**src/rtl/gray_pkg.sv**
```systemverilog
`default_nettype none
// ============================================================================
// Module      : gray_pkg
// Description : Shared constants and Binary/Gray conversion helpers for the
//               Gray counter family. The functions operate on MAX_WIDTH bits.
//               Narrower callers zero-extend on the way in and truncate on
//               the way out. The zero upper bits do not disturb the lower
//               bits in either direction.
// Contents    : DEFAULT_WIDTH - default counter width
//               MAX_WIDTH     - widest supported counter
//               bin2gray()    - b ^ (b >> 1)
//               gray2bin()    - prefix XOR running down from the MSB
// Revision    : 1.0 - initial release
// ============================================================================
package gray_pkg;

  localparam int DEFAULT_WIDTH = 4;
  localparam int MAX_WIDTH     = 16;

  function automatic logic [MAX_WIDTH-1:0] bin2gray(input logic [MAX_WIDTH-1:0] b);
    return b ^ (b >> 1);
  endfunction

  // Each binary bit is the XOR of every Gray bit at or above it.
  function automatic logic [MAX_WIDTH-1:0] gray2bin(input logic [MAX_WIDTH-1:0] g);
    logic [MAX_WIDTH-1:0] b;
    b[MAX_WIDTH-1] = g[MAX_WIDTH-1];
    for (int i = MAX_WIDTH - 2; i >= 0; i--) begin
      b[i] = b[i+1] ^ g[i];
    end
    return b;
  endfunction

endpackage : gray_pkg
`default_nettype wire

```
**src/rtl/gray_counter_bin2gray.sv**
```systemverilog
`default_nettype none
// ============================================================================
// Module      : bin2gray
// Description : Combinational WIDTH-bit binary-to-Gray encoder. It is a thin
//               wrapper around the shared package function, so the counter
//               and any standalone use share one definition.
// Ports       : bin  in  WIDTH  binary value
//               gray out WIDTH  Gray code of bin
// Revision    : 1.0 - initial release
// ============================================================================
module bin2gray
  import gray_pkg::*;
#(
  parameter int WIDTH = DEFAULT_WIDTH
) (
  input  logic [WIDTH-1:0] bin,
  output logic [WIDTH-1:0] gray
);

  assign gray = WIDTH'(gray_pkg::bin2gray(MAX_WIDTH'(bin)));

endmodule : bin2gray
`default_nettype wire

```
**src/rtl/gray_counter.sv**
```systemverilog
`default_nettype none
// ============================================================================
// Module      : gray_counter
// Description : Registered up/down counter that holds a binary count and its
//               Gray-code image. Both values update on the same clock edge.
//               Every output comes straight from a flop, so the Gray bus
//               cannot glitch.
//               The priority on each edge is reset, then load, then count,
//               then hold.
// Ports       : clk      in  1      clock, rising edge
//               rst_n    in  1      synchronous active-low reset
//               en       in  1      count enable
//               up       in  1      1 = increment, 0 = decrement
//               load     in  1      synchronous load strobe
//               load_val in  WIDTH  binary value to load
//               bin      out WIDTH  registered binary count
//               gray     out WIDTH  registered Gray code of bin
//               wrap     out 1      one-cycle pulse after a wrap-around step
// Revision    : 1.0 - initial release
// ============================================================================
module gray_counter
  import gray_pkg::*;
#(
  parameter int WIDTH = DEFAULT_WIDTH
) (
  input  logic             clk,
  input  logic             rst_n,
  input  logic             en,
  input  logic             up,
  input  logic             load,
  input  logic [WIDTH-1:0] load_val,
  output logic [WIDTH-1:0] bin,
  output logic [WIDTH-1:0] gray,
  output logic             wrap
);

  localparam logic [WIDTH-1:0] ALL_ONES = '1;
  localparam logic [WIDTH-1:0] ZERO     = '0;
  localparam logic [WIDTH-1:0] ONE      = WIDTH'(1);

  logic [WIDTH-1:0] bin_q;
  logic [WIDTH-1:0] bin_d;
  logic [WIDTH-1:0] gray_q;
  logic [WIDTH-1:0] gray_d;
  logic             wrap_q;
  logic             wrap_d;

  // Next-state mux. Reset is applied in the flop block, so it overrides
  // whatever value this block selects.
  always_comb begin
    bin_d  = bin_q;
    wrap_d = 1'b0;
    if (load) begin
      bin_d = load_val;
    end else if (en) begin
      if (up) begin
        bin_d  = bin_q + ONE;
        wrap_d = (bin_q == ALL_ONES);
      end else begin
        bin_d  = bin_q - ONE;
        wrap_d = (bin_q == ZERO);
      end
    end
  end

  // The Gray flop is fed from the encoded next value, not from the bin flop
  // output. This keeps gray registered and aligned with bin on every cycle.
  bin2gray #(
    .WIDTH(WIDTH)
  ) u_bin2gray (
    .bin  (bin_d),
    .gray (gray_d)
  );

  always_ff @(posedge clk) begin
    if (!rst_n) begin
      bin_q  <= ZERO;
      gray_q <= ZERO;
      wrap_q <= 1'b0;
    end else begin
      bin_q  <= bin_d;
      gray_q <= gray_d;
      wrap_q <= wrap_d;
    end
  end

  assign bin  = bin_q;
  assign gray = gray_q;
  assign wrap = wrap_q;

endmodule : gray_counter
`default_nettype wire
```
**config.mk**
```make
export PLATFORM = asap7
export DESIGN_NAME = gray_counter
export DESIGN_NICKNAME = d
export VERILOG_FILES = /design/src/rtl/gray_pkg.sv /design/src/rtl/gray_counter_bin2gray.sv /design/src/rtl/gray_counter.sv
export SDC_FILE = /design/constraint.sdc
export NUM_CORES = 1
export LEC_CHECK = 0
export ABC_AREA = 1
export BUFFER_PORTS_ARGS = -buffer_cell BUFx4_ASAP7_75t_R
export CAP_MARGIN = 10
export CORE_MARGIN = 1
export CORE_UTILIZATION = 30
export CORNER = TC
export DETAILED_ROUTE_END_ITERATION = 12
export RECOVER_POWER = 50
export SKIP_LAST_GASP = 1
export SLEW_MARGIN = 15
export SYNTH_ARGS = -nofsm -noshare
export SYNTH_HDL_FRONTEND = slang
export SYNTH_SLANG_ARGS = --single-unit
```
**constraint.sdc**
```tcl
# times in ps, capacitances in fF
create_clock -name clk -period 330 [get_ports clk]
set_input_delay 99 -clock clk [delete_from_list [all_inputs] [get_ports clk]]
set_output_delay 99 -clock clk [all_outputs]
set_load 10 [all_outputs]
```
Word level (Yosys, flattened, before mapping)
Cells that the tools add are included.
{"block": "word_totals", "out_inout_bits": 9, "input_bits": 9, "regBits": 9, "wordCells": 15}
{"block": "op_classes", "reduce_logical": 2, "bitwise": 3, "mux": 4, "n_eq_ne": 1, "addsub": 2}
{"cell": "4-bit two-way mux", "count": 3}
{"cell": "4-bit by 1-bit adder with 4-bit output, second input constant", "count": 1}
{"cell": "4-bit equality test, second input constant", "count": 1}
{"cell": "4-bit zero test", "count": 1}
{"cell": "4-bit by 1-bit subtractor with 4-bit output, second input constant", "count": 1}
{"cell": "4-bit by 3-bit XOR with 4-bit output", "count": 1}
{"cell": "3-bit OR reduction", "count": 1}
{"cell": "1-bit NOT", "count": 2}
{"cell": "1-bit two-way mux", "count": 1}

Depth between registers and ports, before layout
{"block": "depth", "ltp_word": 5, "ltp_mapped": 9, "depth_no_buf": 8}

Hierarchy
A second synthesis with hierarchy kept.
{"block": "unflattened", "cells_unflattened": 63, "hier_area_um2": 7.844}
{"module": "gray_counter", "area_each_um2": 7.246, "seq_area_each_um2": 2.624, "cells_each": 59, "n_inst": 1}
{"module": "bin2gray", "area_each_um2": 0.598, "seq_area_each_um2": 0.000, "cells_each": 4, "n_inst": 1}

Worst setup path after synthesis
OpenSTA, ideal clock, no wires.
{"block": "synth_path", "path_type": "in2reg", "from": "in up", "to": "reg gray_q[2], in the netlist gray[2]", "arrival_ps": 291.0, "required_ps": 309.8, "cell_stages": 9, "path_slack_ps": 18.8, "path_cell_list": "BUFx6f INVx1 FAx1 XOR2x1 AOI21x1 OAI21x1 AOI21x1 OAI21x1 NAND2x2"}
{"block": "synth_between", "elab_chain_len": 4}
{"element": "start: declaration", "line": "gray_counter.sv:29", "text": "input logic up,"}
{"element": "4-bit two-way mux", "line": "gray_counter.sv:56", "text": "if (up) begin"}
{"element": "4-bit two-way mux", "line": "gray_counter.sv:55", "text": "end else if (en) begin"}
{"element": "4-bit two-way mux", "line": "gray_counter.sv:53", "text": "if (load) begin"}
{"element": "4-bit by 3-bit XOR with 4-bit output", "line": "gray_pkg.sv:21", "text": "return b ^ (b >> 1);"}
{"element": "end signal: assignment", "line": "gray_counter.sv:82", "text": "gray_q <= gray_d;"}
{"element": "end: declaration", "line": "gray_counter.sv:43", "text": "logic [WIDTH-1:0] gray_q;"}
No other way between the ends.
A chain may end at the register's enable or synchronous reset.

Final worst setup path
{"block": "layout_path", "from": "reg bin_q[2], in the netlist bin[2]", "to": "out bin[2]"}
{"element": "start: declaration", "line": "gray_counter.sv:41", "text": "logic [WIDTH-1:0] bin_q;"}
{"element": "start signal: assignment", "line": "gray_counter.sv:81", "text": "bin_q <= bin_d;"}
{"element": "end: declaration", "line": "gray_counter.sv:32", "text": "output logic [WIDTH-1:0] bin,"}
No word-level cell between the ends.

==> results.txt <==
* Number of DRC violations after detailed routing: 0
- The run finished with clean final reports.
* Critical Path Slowest Stage Cell: DFFHQNx1_ASAP7_75t_R
* Synthesis Warnings: 1
* Async set-reset flop share out of synthesis: 0%
- Start of the worst register-to-register path: bin[1]
- The top cell type by area accounts for 26.2% of the synthesized area.
* Worst-margin pin slew: 74.3 ps
- In the final layout, flip-flops and latches occupy 2.33 um^2.
* Simple logic cell fraction of the synthesized area: 24.5%
- After detailed routing, the average wire length per cell comes to 1.19 um.
- Number of failing hold endpoints at the final stage: 0
- For this run, the detailed router's first-pass iteration total came to 2.
- Clock root cell: BUFx2_ASAP7_75t_R
* Sum Neg Setup Slack: 0 ps
- The synthesized netlist devotes 25.4% of its cell area to compound gates.
- The total area inside the core boundary comes to 27.7 um^2.
- Total half-perimeter wirelength after legalization and detailed placement: 132 um
* CP startpoint kind: flop
- Overall die width: 7.45 um
* Iter 0 DRT Violations: 16
- Count of nets after finishing: 101
* Unrepaired setup endpoints after global routing: no
- Data arrives at the worst endpoint at 202 ps.
* Final worst clock skew: 1.70 ps
- In this run the cell area of the synthesized design comes to 8.91 um^2.
- Largest stage delay, worst path: 77 ps
- The number of different library cells used by synthesis comes to 27.
- Hold Path Cell Cnt: 2
* Post-synth top flop: DFFHQNx1_ASAP7_75t_R
- For flop-to-flop paths, the worst setup slack is 51 ps.
- Via density: 4.91
- Number of setup buffers added after CTS: 0
* Number of buffers inserted for hold repair after clock tree synthesis: 0
* Diode count: 0
* Syn nets: 82
* Pre-CTS WS: 8.91 ps
* Mean instance size in the synthesized netlist: 0.124 um^2
- Row Count: 19
* TritonCTS clock tree: done
- The die is 7.45 um tall.
* Most area-hungry cell type in the Yosys netlist: DFFHQNx1_ASAP7_75t_R
- For hold timing, the worst endpoint is bin[0].
- Number of routed nets with antenna violations: 0
- The worst path uses 91.1% of the clock period.
- Most frequently used cell type in the post-synthesis netlist: INVx1_ASAP7_75t_R
- The worst hold path begins at rst_n.
- In this run the static leakage power is 8.47 nW.
* Max_slew headroom: 76.8%
- Across every metal layer, demand over resource in global routing totals 3.85%.
- Global-route wire length before repair: 271 um
* Clock insertion delay at the later pin of the skew report: 38 ps
- Top cells by area, synth: DFFHQNx1_ASAP7_75t_R, AOI21x1_ASAP7_75t_R, OAI21x1_ASAP7_75t_R, INVx1_ASAP7_75t_R, NAND3x1_ASAP7_75t_R
- Fill cells in the final layout number 165.
- Number of cells traversed by the worst register-to-register path: 8
- Across all setup checks in the final design, the least slack found is 29.4 ps.
* Routability congestion estimate from global placement: 0.462
- # IOs: 18
* Vias in the first global route: 615
* Final wirelength: 151 um
- Summing the areas of all xor and xnor instances in the mapped netlist gives 7.53% of the synthesized area.
- Resized Gates After CTS: 0
- By area, the combinational part of the netlist is dominated by compound AO/OA/AOI/OAI gates.
- Power spread over the standard cell area amounts to 8350 nW/um^2.
- Die Footprint: 55.5 um^2
- Port-buffer cells: 17
- The worst hold path belongs to the class primary input to flop.
* Number of buffers created by CTS: 3
- Starting density of the core: 32.2%
- Final slew viol count: 0
* Proportion of synthesized chip area in sequential cells: 26.2%
- Number of violations of the max-capacitance limit: 0
* Share of synthesized cell area in full adder, half adder and majority cells: 2.29%
* Kind of end point of the critical path: output port
- Setup Viol. Count Final: 0
- The critical path goes through INVx1, BUFx4.
- Compared with the post-synthesis result, the final layout area differs by 28.2%.
- After clock tree synthesis, the clock-pin slew on the worst setup and hold paths is 16 ps.
- The design draws 95.3 uW.
- Data required time at the worst endpoint: 231 ps
* Total of flip-flops plus latches after synthesis: 8
* Maximum resistive drop on vdd: 2.85 mV
* Clock period minus final worst setup slack: 301 ps
- TritonCTS sink count: 8
- Share of layout cells above drive strength 1: 38.2%
* Most used standard cells in the synthesized netlist: INVx1_ASAP7_75t_R, AOI21x1_ASAP7_75t_R, DFFHQNx1_ASAP7_75t_R
* Biggest fanout along the worst timing path: 6
- Grt total ovfl: 0
* Number of buffers on the longest clock path: 2
* Maximum number of pins on one net before global-route repair: 7
- Class of the most critical setup path: flop to output port
- In this run the number of H-tree levels came out at 1.
* Start point of the critical path: bin[2]
- Summing all multi-input logic gate instances after layout gives 5.32 um^2.
- Overall via count from detail_route: 624
* Post-synthesis cell count: 72
- Capturing point of the worst reg2reg path: gray[2]
- Fmax: 3.33 GHz
placed cells by master, fill, tap and decap left out, drive strengths merged:
master  netlist  routed
NOR3          1       1
NAND2         5       5
OR2           1       1
INV          16      16
BUF           4      21
XNOR2         3       3
AOI21         8       8
AND5          2       2
OAI21         5       5
AO21          4       4
NOR2          3       3
AND3          1       1
NAND3         3       3
XOR2          1       1
AND2          3       3
FA            1       1
OAI22         1       1
OA22          1       1
OA21          1       1
DFFHQN        8       8
area by class of cell:
class                      count  area share, %
timing repair buffer          18           14.8
clock buffer                   3           1.92
multi-input combinational     44           46.6
sequential                     8           20.4
tap                           38           9.71
inverter                      16           6.51
per-stage QoR:
step           std cells  utilization [%]  hold WS (ps)  instance area [um^2]
2_1_floorplan         72                -          94.1                  8.91
3_3_place_gp         124             41.0          99.1                  11.4
3_5_place_dp         124             41.0          98.9                  11.4
4_1_cts              127             41.8          90.9                  11.6
5_1_grt              127             41.2          89.0                  11.4
6_report             127             41.2          92.0                  11.4
where the power goes:
part | internal [mW] | switching [mW]
combinational | 0.0150 | 0.0266
clock | 0.00931 | 0.0100
sequential | 0.0321 | 0.00220
total | 0.0564 | 0.0388
registers in the layout, indices dropped and copies added (netlist names):
| signal | count |
|---|---|
| wrap | 1 |
| gray | 3 |
| bin | 4 |
kinds of logic after synthesis:
logic type,count (synthesis)
and+or+nand+nor,19
xor gates and xnor gates,4
DFF,8
AOI/OAI and AO/OA,20
buffers and inverters,20
adders and majority gates,1
worst max path at each step:
stage	slack [ps]	to	cells past startpoint
after global placement	12	gray[2]	9
after global routing	18	bin[2]	2
final	29	bin[2]	2
after CTS	40	bin[2]	2
after floorplan	19	gray[2]	9
after detailed placement	9	gray[2]	9
critical path, delay by kind of cell, from the launching register on:
family,cells,cell delay [ps]
flops,1,76
buf+inv,2,85
per-layer routing:
| metal | vias to the layer above | wire (um) | global-route usage, % |
|---|---|---|---|
| M5 | 0 | 6 | 1.85 |
| M4 | 10 | 18 | 2.68 |
| M2 | 323 | 62 | 8.78 |
| M6 | 0 | 0 | 0 |
| M3 | 34 | 62 | 5.91 |
| M1 | 257 | - | - |
| M7 | - | 0 | 0 |
No activity file was read; power rests on OpenSTA's default activity.
